**src/rtl/intr_ctrl_if.sv**
```systemverilog
// intr_ctrl_if: interrupt-source, pipeline handshake and Status update signals for intr_ctrl.
interface intr_ctrl_if;
    logic [3:0]  intr_src;
    logic [31:0] status_in;
    logic        intr_ack;
    logic        eret;
    logic        intr_req;
    logic [1:0]  intr_vec;
    logic [31:0] intr_addr;
    logic [31:0] sta_data;
    logic        sta_write;
    logic [3:0]  pending;
    modport master (
        input  intr_src, status_in, intr_ack, eret,
        output intr_req, intr_vec, intr_addr, sta_data, sta_write, pending
    );
    modport slave (
        output intr_src, status_in, intr_ack, eret,
        input  intr_req, intr_vec, intr_addr, sta_data, sta_write, pending
    );
endinterface

```
**src/rtl/intr_ctrl.sv**
```systemverilog
// intr_ctrl: 4-source edge-triggered interrupt controller driving the Status register on entry/eret.
// Define INTR_SYNC_EN to pass intr_src through a 2-flop synchronizer before edge detection.
module intr_ctrl #(
    parameter logic [31:0] VEC_BASE   = 32'h0000_0800,
    parameter logic [31:0] VEC_STRIDE = 32'h0000_0010
) (
    input logic         clk,
    input logic         rst,
    intr_ctrl_if.master bus
);
    typedef enum logic [1:0] {IDLE, REQ, ENTER, LEAVE} state_t;
    state_t     state, state_nx;
    logic [3:0] src_in, src_q, pending, elig, m, s, s_clr, blk, clr;
    logic [1:0] vec, winner;
    logic       eret_pend;
    assign m = bus.status_in[3:0];
    assign s = bus.status_in[7:4];
`ifdef INTR_SYNC_EN
    logic [3:0] sync1, sync2;
    always_ff @(posedge clk or negedge rst)
        if (!rst) {sync2, sync1} <= '0;
        else {sync2, sync1} <= {sync1, bus.intr_src};
    assign src_in = sync2;
`else
    assign src_in = bus.intr_src;
`endif
    // a source is blocked by any in-service source of equal or higher priority
    assign blk    = {|s[3:0], |s[2:0], |s[1:0], s[0]};
    assign elig   = pending & m & ~blk;
    assign winner = elig[0] ? 2'd0 : elig[1] ? 2'd1 : elig[2] ? 2'd2 : 2'd3;
    assign s_clr  = s & (s - 4'd1);
    assign clr    = (state == ENTER) ? 4'b0001 << vec : 4'b0000;
    always_ff @(posedge clk or negedge rst)
        if (!rst) begin
            state     <= IDLE;
            vec       <= '0;
            src_q     <= '0;
            pending   <= '0;
            eret_pend <= 1'b0;
        end else begin
            state     <= state_nx;
            src_q     <= src_in;
            pending   <= (pending & ~clr) | (src_in & ~src_q);
            eret_pend <= bus.eret | (eret_pend & (state != LEAVE));
            if (state == IDLE && !eret_pend && |elig) vec <= winner;
        end
    always_comb begin
        state_nx = IDLE;
        case (state)
            IDLE:    state_nx = eret_pend ? LEAVE : (|elig) ? REQ : IDLE;
            REQ:     state_nx = bus.intr_ack ? ENTER : !elig[vec] ? IDLE : REQ;
            default: state_nx = IDLE;
        endcase
    end
    assign bus.intr_req  = state == REQ;
    assign bus.intr_vec  = vec;
    assign bus.intr_addr = VEC_BASE + VEC_STRIDE * {30'd0, vec};
    assign bus.sta_write = (state == ENTER) || (state == LEAVE);
    assign bus.sta_data  = (state == ENTER) ? bus.status_in | (32'd16 << vec) :
                           (state == LEAVE) ? {bus.status_in[31:8], s_clr, bus.status_in[3:0]} : 32'd0;
    assign bus.pending   = pending;
endmodule

```
**src/flat_wrapper.sv**
```systemverilog
// flat-port wrapper written by rule: the top's interface ports become plain ports
module intr_ctrl_flat 
#(
    parameter logic [31:0] VEC_BASE   = 32'h0000_0800,
    parameter logic [31:0] VEC_STRIDE = 32'h0000_0010
)
  (clk, rst, bus_intr_src, bus_status_in, bus_intr_ack, bus_eret, bus_intr_req, bus_intr_vec, bus_intr_addr, bus_sta_data, bus_sta_write, bus_pending);
  intr_ctrl_if bus_i ();
  input logic clk;
  input logic rst;
  input wire logic [$bits(bus_i.intr_src)-1:0] bus_intr_src;
  input wire logic [$bits(bus_i.status_in)-1:0] bus_status_in;
  input wire logic [$bits(bus_i.intr_ack)-1:0] bus_intr_ack;
  input wire logic [$bits(bus_i.eret)-1:0] bus_eret;
  output wire logic [$bits(bus_i.intr_req)-1:0] bus_intr_req;
  output wire logic [$bits(bus_i.intr_vec)-1:0] bus_intr_vec;
  output wire logic [$bits(bus_i.intr_addr)-1:0] bus_intr_addr;
  output wire logic [$bits(bus_i.sta_data)-1:0] bus_sta_data;
  output wire logic [$bits(bus_i.sta_write)-1:0] bus_sta_write;
  output wire logic [$bits(bus_i.pending)-1:0] bus_pending;
  assign bus_i.intr_src = bus_intr_src;
  assign bus_i.status_in = bus_status_in;
  assign bus_i.intr_ack = bus_intr_ack;
  assign bus_i.eret = bus_eret;
  assign bus_intr_req = bus_i.intr_req;
  assign bus_intr_vec = bus_i.intr_vec;
  assign bus_intr_addr = bus_i.intr_addr;
  assign bus_sta_data = bus_i.sta_data;
  assign bus_sta_write = bus_i.sta_write;
  assign bus_pending = bus_i.pending;
  intr_ctrl #(.VEC_BASE(VEC_BASE), .VEC_STRIDE(VEC_STRIDE)) u_core (.clk(clk), .rst(rst), .bus(bus_i));
endmodule
```
**config.mk**
```make
export PLATFORM = ihp-sg13g2
export DESIGN_NAME = intr_ctrl_flat
export DESIGN_NICKNAME = d
export VERILOG_FILES = /design/src/rtl/intr_ctrl_if.sv /design/src/rtl/intr_ctrl.sv /design/src/flat_wrapper.sv
export SDC_FILE = /design/constraint.sdc
export NUM_CORES = 1
export LEC_CHECK = 0
export BUFFER_PORTS_ARGS = -buffer_cell sg13g2_buf_1
export CAP_MARGIN = 30
export CORE_MARGIN = 20
export CORE_UTILIZATION = 39
export DETAILED_ROUTE_END_ITERATION = 8
export PLACE_DENSITY = 0.82
export SKIP_CTS_REPAIR_TIMING = 1
export SLEW_MARGIN = 40
export SYNTH_ARGS = -nofsm -noshare
export SYNTH_HDL_FRONTEND = slang
export SYNTH_SLANG_ARGS = --single-unit
```
**constraint.sdc**
```tcl
create_clock -name clk -period 0.9 [get_ports clk]
set_input_delay 0.045 -clock clk [delete_from_list [all_inputs] [get_ports clk]]
set_output_delay 0.045 -clock clk [all_outputs]
set_load 0.005 [all_outputs]
```
# Yosys cells after proc, flatten, opt, wreduce, memory -nomap -nowiden
# Index checks and enable logic that the tools add are counted.
word_totals:
  reg_bits: 13
  input_bits: 40
  out_inout_bits: 72
  elab_cells: 48
op_classes:
  n_addsub: 2
  order_cmp: 1
  eq_ne: 4
  n_shift: 2
  muxes: 13
  bitwise_logic: 12
  n_reduce_logical: 9
op_table:
  columns: ["cell", "count"]
  rows:
  - ["2-to-1 mux 32 bit", 2]
  - ["OR 32 bit", 1]
  - ["left shift 5 x 2 -> 32 bit, first input constant", 1]
  - ["bitwise AND 4 bit", 5]
  - ["adder 12 x 6 -> 13 bit, first input constant", 1]
  - ["inverter 4 bit", 3]
  - ["2-to-1 mux 2 bit", 4]
  - ["OR reduction 4 bit", 2]
  - ["equality test 2 bit, second input constant", 2]
  - ["2-to-1 mux 1 bit", 4]
  - ["2-to-1 mux 4 bit", 1]
  - ["OR 4 bit", 1]
  - ["case mux 2 bit (2 select lines)", 1]
  - ["left shift 1 x 2 -> 4 bit, first input constant", 1]
  - ["subtractor 4 x 1 -> 4 bit, second input constant", 1]
  - ["less-than comparator 2 x 3 -> 1 bit, second input constant", 1]
  - ["OR reduction 3 bit", 1]
  - ["binary-select mux 1 bit (select 2 bit)", 1]
  - ["equality test 2 x 1 -> 1 bit, second input constant", 1]
  - ["logical AND 1 bit", 2]
  - ["logical NOT 2 bit", 1]
  - ["!= test 2 bit, second input constant", 1]
  - ["OR reduction 2 bit", 1]
  - ["bitwise AND 1 bit", 1]
  - ["other kinds (3)", 3]

# Logic depth before layout (Yosys ltp)
# Gate-level depths: netlist (run 1).
logic_depth:
  depth_word: 8
  mapped_depth: 5

# Worst setup path before layout (run 1)
# Ideal clock, no wire load.
synth_path:
  path_kind: "register to register"
  start: "register u_core.state[1]"
  end: "register u_core.vec[0] (netlist: u_core.bus.intr_vec[0])"
  arrival_ps: 641
  required_ps: 782
  setup_slack_ps: 141
  path_stages_with_launch: 6
  period_less_slack_ps: 759
  path_cell_list: "dfrbpq_1 -> buf_8 -> or2_1 -> nor2_2 -> o21ai_1 -> mux2_1"
synth_between:
  elab_chain_len: 3
synth_lines:
  columns: ["item", "line_no", "text"]
  rows:
  - ["start: declaration", "intr_ctrl.sv:12", "state_t state, state_nx;"]
  - ["start signal: assignment", "intr_ctrl.sv:41", "state <= state_nx;"]
  - ["logical NOT 2 bit", "intr_ctrl.sv:45", "if (state == IDLE && !eret_pend && |elig) vec <= winner;"]
  - ["logical AND 1 bit (2 in series)", "intr_ctrl.sv:45", null]
  - ["end signal: assignment", "intr_ctrl.sv:45", null]
  - ["end: declaration", "intr_ctrl.sv:14", "logic [1:0] vec, winner;"]
# Every way passes these cells.
# A chain may end at the register's enable or synchronous reset.

# Worst setup path in the final report (run 1)
layout_path:
  start: "register u_core.vec[0] (netlist: u_core.bus.intr_vec[0])"
  end: "output port bus_sta_data[5]"
layout_between:
  elab_chain_len: 3
layout_lines:
  columns: ["item", "line_no", "text"]
  rows:
  - ["left shift 5 x 2 -> 32 bit", "intr_ctrl.sv:59", "assign bus.sta_data = (state == ENTER) ? bus.status_in | (32'd16 << vec) :"]
  - ["OR 32 bit", "intr_ctrl.sv:59", null]
  - ["2-to-1 mux 32 bit", "intr_ctrl.sv:59", null]
  - ["end: declaration", "flat_wrapper.sv:18", "output wire logic [$bits(bus_i.sta_data)-1:0] bus_sta_data;"]
# Every way passes these cells.

==> results of run 1 <==
==> per-layer routing <==
metal | routed length, um | vias to the layer above
Metal1 | - | 619
Metal2 | 3640 | 447
Metal3 | 2100 | 4
Metal4 | 46 | 0
Metal5 | 0 | -
==> state kept, by name, summed over array words and instances, names as in the netlist <==
name and flops:
u_core.src_q 4, u_core.bus.intr_vec 2, u_core.state 2, u_core.bus.pending 4, u_core.eret_pend 1
==> power breakdown <==
part           switching [uW]  internal (uW)
Sequential                135           1010
Combinational             670            680
Clock                     118           70.5
==> cells by family (layout without fill, tap and decap cells) <==
| family | count (synthesis) | in the layout |
|---|---|---|
| multiplexers | 1 | 1 |
| other | 2 | 30 |
| AND/OR/NAND/NOR | 65 | 65 |
| flip-flops | 13 | 13 |
| AO/OA/AOI/OAI | 25 | 25 |
| buffers and inverters | 44 | 112 |
==> through the flow <==
step           setup TNS, ns  util [%]  instance area (sq um)  cells  total power [uW]
3_5_place_dp               0      54.4                   2400    230              2280
2_1_floorplan              0         -                   2050    178              1870
5_1_grt              -0.0689      59.6                   2630    246              2890
6_report                   0      59.6                   2630    246              2680
4_1_cts                -2.38      55.1                   2430    234              2460
3_3_place_gp               0      54.4                   2400    230              2270
==> final timing paths <==
path	start	depth (start not counted)	to	slack [ns]
max	u_core.bus.intr_vec[0]	5	bus_sta_data[5]	0.04
min	bus_eret	2	u_core.eret_pend	0.03
max reg2reg	u_core.state[0]	5	u_core.bus.intr_vec[0]	0.07
min reg2reg	u_core.src_q[2]	1	u_core.bus.pending[2]	0.27
max in group asynchronous	rst	2	u_core.eret_pend	0.51
min in group asynchronous	rst	1	u_core.bus.intr_vec[0]	0.20
==> worst max-delay path, delay by kind of cell, from the launching register on <==
kind / cells / cell delay, ns
simple gates: 1 / 0.09
compound gates: 2 / 0.14
buf+inv: 2 / 0.17
flops: 1 / 0.24
==> cell usage after synthesis <==
cell type and number:
nand3_1 1, inv_1 6, nand4_1 1, a22oi_1 2, dfrbpq_1 13, nand2_1 10, buf_1 35, nor2b_1 5
or3_1 1, tielo 1, and2_1 31, a21o_1 5, a221oi_1 2, nor2_2 1, mux2_1 1, nand2b_1 3
a21oi_2 1, buf_8 2, nor3_1 2, o21ai_1 9, a21oi_1 6, nor2_1 7, or2_1 1, nand3b_1 2
tiehi 1, buf_2 1
==> cell type report <==
| class | instances | area [sq um] | share of cell area, % |
|---|---|---|---|
| Tie cell | 30 | 218 | 8.29 |
| Inverter | 6 | 34.5 | 1.31 |
| Sequential cell | 13 | 644 | 24.5 |
| Multi-Input combinational cell | 91 | 884 | 33.6 |
| Clock buffer | 3 | 27.2 | 1.04 |
| Clock inverter | 1 | 5.44 | 0.207 |
| Timing Repair Buffer | 102 | 815 | 31.0 |
==> flow_metrics.env, run 1 <==
export IMPL_clk_path_buf_depth=2
export IMPL_crit_fanout=7
export IMPL_drv_fanout=0
export IMPL_layout_min_cycle_time_ns=0.862
export IMPL_drt_first_pass_iters=4
export IMPL_drc=0
export IMPL_muxShareOfSynthArea_pct=0.980
export IMPL_grt_busiest_layer="Metal2"
export IMPL_setup_violations=0
export IMPL_start_util_pct=42.0
export IMPL_max_cap_violations=0
export IMPL_vias=1070
export IMPL_num_tap_cells=0
export IMPL_relSlewSlack_pct=91.2
export IMPL_hp_class="in2reg"
export IMPL_synth_seq_area_share_pct=34.4
export IMPL_drt_vias_per_instance=4.35
export IMPL_numCtsBuffers=3
export IMPL_cts_root_buf="buf_2"
export IMPL_period_share_pct=95.8
export IMPL_htree_levels=1
export IMPL_max_freq_ghz=1.16
export IMPL_cts_tree="done"
export IMPL_synth_top_area_share_pct=34.4
export IMPL_die_h_um=109
export IMPL_diodes=0
export IMPL_cp_start_kind="flop"
export IMPL_layout_common_cells="88 x buf_1, 31 x and2_1, 29 x tielo, 11 x buf_2"
export IMPL_power_leakage_uw=0.119
export IMPL_use_metal2_pct=18.3
export IMPL_crit_slowest_cell="dfrbpq_2"
export IMPL_synth_comb_area_leader="simple AND/OR/NAND/NOR gates"
export IMPL_row_count=17
export IMPL_crit_arrival_ns=0.82
export IMPL_drive_above_1_share_pct=10.6
export IMPL_yosys_warnings=1
export IMPL_grt_use_total_pct=6.36
export IMPL_clkSinkCount=13
export IMPL_place_gp_congestion=0.605
export IMPL_end_kind="output pin"
export IMPL_drtAntennaViolNets=0
export IMPL_grtUsagemetal3_pct=8.51
export IMPL_rsz0062_at_grt="true"
export IMPL_syn_area_per_cell_sq_um=12.3
export IMPL_max_stage_delay_ns=0.24
export IMPL_synthToLayoutAreaGrowth_pct=42.0
export IMPL_synth_area_leader_cell="dfrbpq_1"
export IMPL_syn_area_sq_um=1850
export IMPL_drt_total_wl_um=5790
export IMPL_ys_types=26
export IMPL_synth_seq_cells=13
export IMPL_setup_slack_ns=0.0380
export IMPL_cellPowerDensity_nw_per_um2=1020
export IMPL_grt_pass1_wl_um=8150
export IMPL_grt_max_degree=9
export IMPL_core_area_sq_um=4410
export IMPL_synth_top_cells_by_area="dfrbpq_1 34%, and2_1 15%, buf_1 14%, o21ai_1 4.4%, nand2_1 3.9%"
export IMPL_antenna_found_initial=0
export IMPL_port_buffers=81
export IMPL_irDropWorstVdd_v=0.00745
export IMPL_final_common_cell="buf_1"
export IMPL_path_cells="buf_2, a21oi_2, o21ai_1, and2_1, buf_2"
export IMPL_clk_latency_ns=0.17
export IMPL_clk_pin_slew_ns=0.08
export IMPL_synth_simple_area_share_pct=31.0
export IMPL_maxSlewViolCount=0
export IMPL_finalNetCount=287
export IMPL_drtIter0Drc=44
export IMPL_crit_top_cell="buf_2"
export IMPL_n_fill_cell=280
export IMPL_fin_skew_ns=0.00210
export IMPL_hold_viol=0
export IMPL_synth_xor_xnor_area_share_pct=0
export IMPL_fp_dieW_um=109
export IMPL_fp_dieArea_sq_um=11900
export IMPL_status="completed"
export IMPL_avgRoutedWirePerCell_um=23.5
export IMPL_tightest_slew_ns=0.222
export IMPL_ios=112
export IMPL_place_hpwl_um=4930
export IMPL_grtUsagemetal4_pct=0
export IMPL_overflow=0
export IMPL_grt_pass1_vias=1074
export IMPL_criticalPathCategory="reg2out"
export IMPL_synth_compound_area_share_pct=14.3
export IMPL_pre_cts_slack_ns=0.0892
export IMPL_critical_path_required_ns=0.85
export IMPL_syn_inst=150
export IMPL_holdWs_ns=0.0272
Power figures use the tool's default switching activity.
==> inputs of run 2 (changes only) <==
Settings changed: BUFFER_PORTS_ARGS -buffer_cell sg13g2_buf_1 to not set, CORE_AREA set to 20 20 83 86, CORE_MARGIN 20 to not set, CORE_UTILIZATION 39 to not set, DIE_AREA set to 0 0 103 106, DONT_BUFFER_PORTS set to 1, PLACE_DENSITY 0.82 to not set.
==> run 2 against run 1 <==
The run now ends with max-fanout violations unresolved. Wire length fell by 6.7%. Clock skew hardly changed. Core utilization decreased by 4.6 points. Hold slack better by 0.0021 ns. Final area down 21%. Largest cell class unchanged. Largest power group is now sequential cells.
==> flow_metrics.env, run 2 (synthesized netlist as in run 1, its figures left out) <==
export IMPL_row_count=16
export IMPL_layout_min_cycle_time_ns=0.872
export IMPL_tightest_slew_ns=0.370
export IMPL_place_gp_congestion=0.665
export IMPL_final_common_cell="and2_1"
export IMPL_crit_fanout=3
export IMPL_grt_pass1_vias=902
export IMPL_clkSinkCount=13
export IMPL_drt_first_pass_iters=4
export IMPL_overflow=0
export IMPL_clk_pin_slew_ns=0.08
export IMPL_path_cells="nand3b_1, buf_1, a21o_1, a21o_1, o21ai_1"
export IMPL_rr_endpoint="u_core.state[0]"
export IMPL_place_hpwl_um=4650
export IMPL_drive_above_1_share_pct=11.4
export IMPL_multi_input_area_sq_um=873
export IMPL_path_delay_family="compound AO/OA/AOI/OAI gates"
export IMPL_grt_max_degree=14
export IMPL_irDropWorstVdd_v=0.00663
export IMPL_period_share_pct=96.9
export IMPL_synthToLayoutAreaGrowth_pct=12.2
export IMPL_hold_viol=0
export IMPL_drtIter0Drc=101
export IMPL_grt_pass1_wl_um=7290
export IMPL_maxSlewViolCount=0
export IMPL_die_h_um=106
export IMPL_drt_vias_per_instance=5.44
export IMPL_finalNetCount=208
export IMPL_min_to="u_core.bus.intr_vec[1]"
export IMPL_reg_top3="u_core.bus.pending (4), u_core.src_q (4)"
export IMPL_clk_path_buf_depth=2
export IMPL_cts_tree="done"
export IMPL_min_path_cells=2
export IMPL_start_util_pct=49.0
export IMPL_crit_top_cell="a21o_1"
export IMPL_vias=908
export IMPL_power_leakage_uw=0.114
export IMPL_crit_arrival_ns=0.92
export IMPL_drv_fanout=1
export IMPL_status="finished with violations"
export IMPL_setup_violations=0
export IMPL_rrSetupSlack_ns=0.03
export IMPL_criticalPathCategory="reg2reg"
export IMPL_numCtsBuffers=3
export IMPL_hp_class="in2reg"
export IMPL_cellPowerDensity_nw_per_um2=1170
export IMPL_finalSetupTns_ns=0
export IMPL_port_buffers=0
export IMPL_htree_levels=1
export IMPL_diodes=0
export IMPL_post_route_cell_area_sq_um=2080
export IMPL_fp_dieW_um=103
export IMPL_n_fill_cell=229
export IMPL_antenna_found_initial=0
export IMPL_avgRoutedWirePerCell_um=32.3
export IMPL_max_cap_violations=0
export IMPL_placed_area_sq_um=1830
export IMPL_drtAntennaViolNets=0
export IMPL_cts_root_buf="buf_2"
export IMPL_grt_use_total_pct=6.35
export IMPL_critPathBufInv=1
export IMPL_rsz0062_at_grt="true"
export IMPL_regArea_sq_um=646
export IMPL_relSlewSlack_pct=85.2
export IMPL_drc=0
export IMPL_clk_latency_ns=0.17
export IMPL_cp_start_kind="flop"
export IMPL_crit_slowest_cell="dfrbpq_2"
export IMPL_num_tap_cells=0
export IMPL_hold_start="bus_status_in[4]"
export IMPL_core_area_sq_um=3770
export IMPL_timing_rr_start="u_core.bus.pending[3]"
export IMPL_drt_total_wl_um=5400
export IMPL_max_freq_ghz=1.15
export IMPL_layout_common_cells="31 x and2_1, 29 x tielo, 12 x buf_1, 9 x o21ai_1"
export IMPL_failed_checks="max-fanout violations"
export IMPL_max_stage_delay_ns=0.22
export IMPL_ios=112
export IMPL_end_kind="flop"
export IMPL_fp_dieArea_sq_um=10900
export IMPL_critical_path_required_ns=0.95
export IMPL_reg2reg_depth=5
export IMPL_fin_skew_ns=0.00201
[run 2: cell type report]
cell class / instances / share of cell area, %
multi-input combinational: 91 / 42.0
clock buffer: 3 / 1.31
timing repair buffer: 23 / 13.1
inverter: 6 / 1.66
tie: 30 / 10.5
sequential: 13 / 31.1
clock inverter: 1 / 0.262
[run 2: report_power, final]
group	total [uW]	switching, uW	internal [uW]
logic	1060	560	503
clock network	192	121	70.5
registers	1170	155	1010
total	2420	836	1580
[run 2: worst max path at each step]
stage / startpoint / end / slack [ns] / cells past startpoint
2_1_floorplan: u_core.state[1] / u_core.bus.intr_vec[0] / 0.14 / 5
3_3_place_gp: u_core.bus.pending[3] / u_core.bus.intr_vec[0] / 0.09 / 4
3_5_place_dp: u_core.bus.pending[3] / u_core.bus.intr_vec[0] / 0.03 / 4
4_1_cts: u_core.state[1] / bus_sta_data[26] / -0.09 / 4
5_1_grt: u_core.bus.pending[3] / u_core.bus.intr_vec[0] / -0.03 / 4
6_report: u_core.bus.pending[3] / u_core.state[0] / 0.03 / 5
[run 2: per-layer routing]
metal | routed length [um] | part of all wire [%] | global-route usage, % | vias to the layer above
Metal4 | 145 | 2.7 | 0 | 0
Metal5 | 0 | 0 | 0 | -
Metal3 | 2670 | 49 | 11.1 | 26
Metal1 | - | - | - | 465
Metal2 | 2590 | 48 | 14.8 | 417
[run 2: metrics by stage]
step / setup slack, ns / utilization, % / total power (uW) / instances / hold slack [ns]
after global placement: 0.0899 / 48.6 / 2040 / 150 / 0.0776
after CTS: -0.0926 / 49.5 / 2240 / 154 / -0.117
after floorplan: 0.141 / - / 1870 / 178 / 0.0772
after global routing: -0.0283 / 55.0 / 2590 / 167 / 0.0160
after detailed placement: 0.0276 / 48.6 / 2060 / 150 / 0.0776
final: 0.0278 / 55.0 / 2420 / 167 / 0.0293
[run 2: worst reg2reg max path: stages (launching register included)]
cell and delay (ns):
dfrbpq_2 0.22, nand3b_1 0.16, buf_1 0.11, a21o_1 0.12, a21o_1 0.11, o21ai_1 0.04
==> inputs of run 3 (changes only) <==
==> constraint.sdc (replaced) <==
create_clock -name clk -period 0.9 [get_ports clk]
set_input_delay 0.225 -clock clk [delete_from_list [all_inputs] [get_ports clk]]
set_output_delay 0.225 -clock clk [all_outputs]
set_load 0.005 [all_outputs]
==> run 3 against run 2 <==
The run ends with negative setup slack unresolved. Register-to-register slack worse by 0.03 ns. Critical path depth is 2 lower. Highest routed layer unchanged. Global-route usage is 0.13 points lower. Final area is 6.6% higher. Worst setup slack worse by 0.077 ns. Fmax is 8.1% lower. Combinational power is 42% higher.
==> flow_metrics.env, run 3 (synthesized netlist as in run 1, its figures left out) <==
export IMPL_antenna_found_initial=0
export IMPL_n_fill_cell=219
export IMPL_end_kind="output pin"
export IMPL_route_metal3_wl_um=2640
export IMPL_criticalPathCategory="reg2out"
export IMPL_grt_max_degree=14
export IMPL_clk_latency_ns=0.17
export IMPL_final_cells=171
export IMPL_regArea_sq_um=644
export IMPL_layout_common_cells="31 x and2_1, 29 x tielo, 17 x buf_1, 10 x nand2_1"
export IMPL_start_util_pct=49.0
export IMPL_crit_arrival_ns=0.72
export IMPL_placed_cells=154
export IMPL_setup_violations=22
export IMPL_synthToLayoutAreaGrowth_pct=19.6
export IMPL_max_freq_ghz=1.05
export IMPL_clkSinkCount=13
export IMPL_hp_class="in2reg"
export IMPL_drive_above_1_share_pct=17.5
export IMPL_top_layer_used="Metal4"
export IMPL_tightest_slew_ns=0.251
export IMPL_reg_top3="u_core.bus.pending (4), u_core.src_q (4)"
export IMPL_place_hpwl_um=4620
export IMPL_num_tap_cells=0
export IMPL_numCtsBuffers=3
export IMPL_vias=923
export IMPL_drt_first_pass_iters=4
export IMPL_clk_path_buf_depth=2
export IMPL_maxSlewViolCount=0
export IMPL_layout_min_cycle_time_ns=0.950
export IMPL_grt_use_total_pct=6.22
export IMPL_status="finished with violations"
export IMPL_grt_pass1_wl_um=7340
export IMPL_drt_vias_per_instance=5.40
export IMPL_utilization_pct=58.7
export IMPL_irDropWorstVdd_v=0.0148
export IMPL_dr_wl_metal4_um=87
export IMPL_die_h_um=106
export IMPL_diodes=0
export IMPL_overflow=0
export IMPL_place_gp_congestion=0.664
export IMPL_crit_fanout=5
export IMPL_cp_start_kind="flop"
export IMPL_finalNetCount=212
export IMPL_setup_slack_ns=-0.0495
export IMPL_drtAntennaViolNets=0
export IMPL_multi_input_area_sq_um=900
export IMPL_row_count=16
export IMPL_cts_tree="done"
export IMPL_grt_pass1_vias=940
export IMPL_hold_viol=0
export IMPL_clk_pin_slew_ns=0.07
export IMPL_drt_total_wl_um=5380
export IMPL_drc=0
export IMPL_fp_dieArea_sq_um=10900
export IMPL_final_common_cell="and2_1"
export IMPL_fin_skew_ns=0.00127
export IMPL_drtIter0Drc=64
export IMPL_fp_dieW_um=103
export IMPL_power_leakage_uw=0.110
export IMPL_rsz0062_at_grt="true"
export IMPL_cellPowerDensity_nw_per_um2=1290
export IMPL_port_buffers=0
export IMPL_drt_metal2_wl_um=2660
export IMPL_core_area_sq_um=3770
export IMPL_htree_levels=1
export IMPL_period_share_pct=106
export IMPL_ios=112
export IMPL_avgRoutedWirePerCell_um=31.5
export IMPL_max_cap_violations=0
export IMPL_failed_checks="negative setup slack"
export IMPL_drv_fanout=0
export IMPL_relSlewSlack_pct=90.0
export IMPL_cts_root_buf="buf_2"
export IMPL_critical_path_required_ns=0.67
run 3: cell count changes in the layout (fill, tap and decap cells not counted), sizes merged:
cell | previous run | this run
buf | 19 | 30
dlygate4sd3 | 7 | 0
run 3: critical path, stage by stage (launching register included):
cell      delay, ns
dfrbpq_2       0.23
buf_1          0.09
o21ai_1        0.10
nor2b_2        0.14
run 3: per-layer routing:
| metal | up-vias | GRT usage [%] |
|---|---|---|
| Metal5 | - | 0 |
| Metal4 | 0 | 0 |
| Metal3 | 22 | 11.1 |
| Metal2 | 429 | 14.2 |
| Metal1 | 472 | - |
run 3: where the power goes:
part / internal [uW] / switching (uW)
Combinational: 851 / 658
Clock: 70.3 / 111
Sequential: 1010 / 153
run 3: final timing paths:
kind | startpoint | endpoint | slack [ns] | cells past startpoint
min in group asynchronous | rst | u_core.src_q[3] | 0.15 | 0
max | u_core.bus.intr_vec[1] | bus_sta_data[4] | -0.05 | 3
max in group asynchronous | rst | u_core.bus.pending[0] | 0.73 | 0
min | bus_intr_src[1] | u_core.src_q[1] | 0.07 | 0
min reg2reg | u_core.src_q[2] | u_core.bus.pending[2] | 0.27 | 1
max reg2reg | u_core.bus.pending[1] | u_core.bus.intr_vec[0] | 0 | 4
run 3: layout make-up:
type	count	share of cell area, %
Clock buffer	3	1.23
Clock inverter	1	0.246
Inverter	6	1.72
Multi-Input combinational cell	91	40.7
Sequential cell	13	29.1
Tie cell	30	9.84
Timing Repair Buffer	27	17.2
run 3: metrics by stage:
stage	TNS [ns]	hold slack, ns	total power (uW)	worst slack [ns]	cell area, sq um
3_3_place_gp	0	0.249	2150	0.00153	1900
2_1_floorplan	0	0.244	1870	0.103	2050
3_5_place_dp	0	0.250	2160	0.00767	1900
5_1_grt	-2.18	0.0451	3040	-0.138	2210
6_report	-0.321	0.0749	2850	-0.0495	2210
4_1_cts	-3.58	0.0682	2340	-0.158	1930
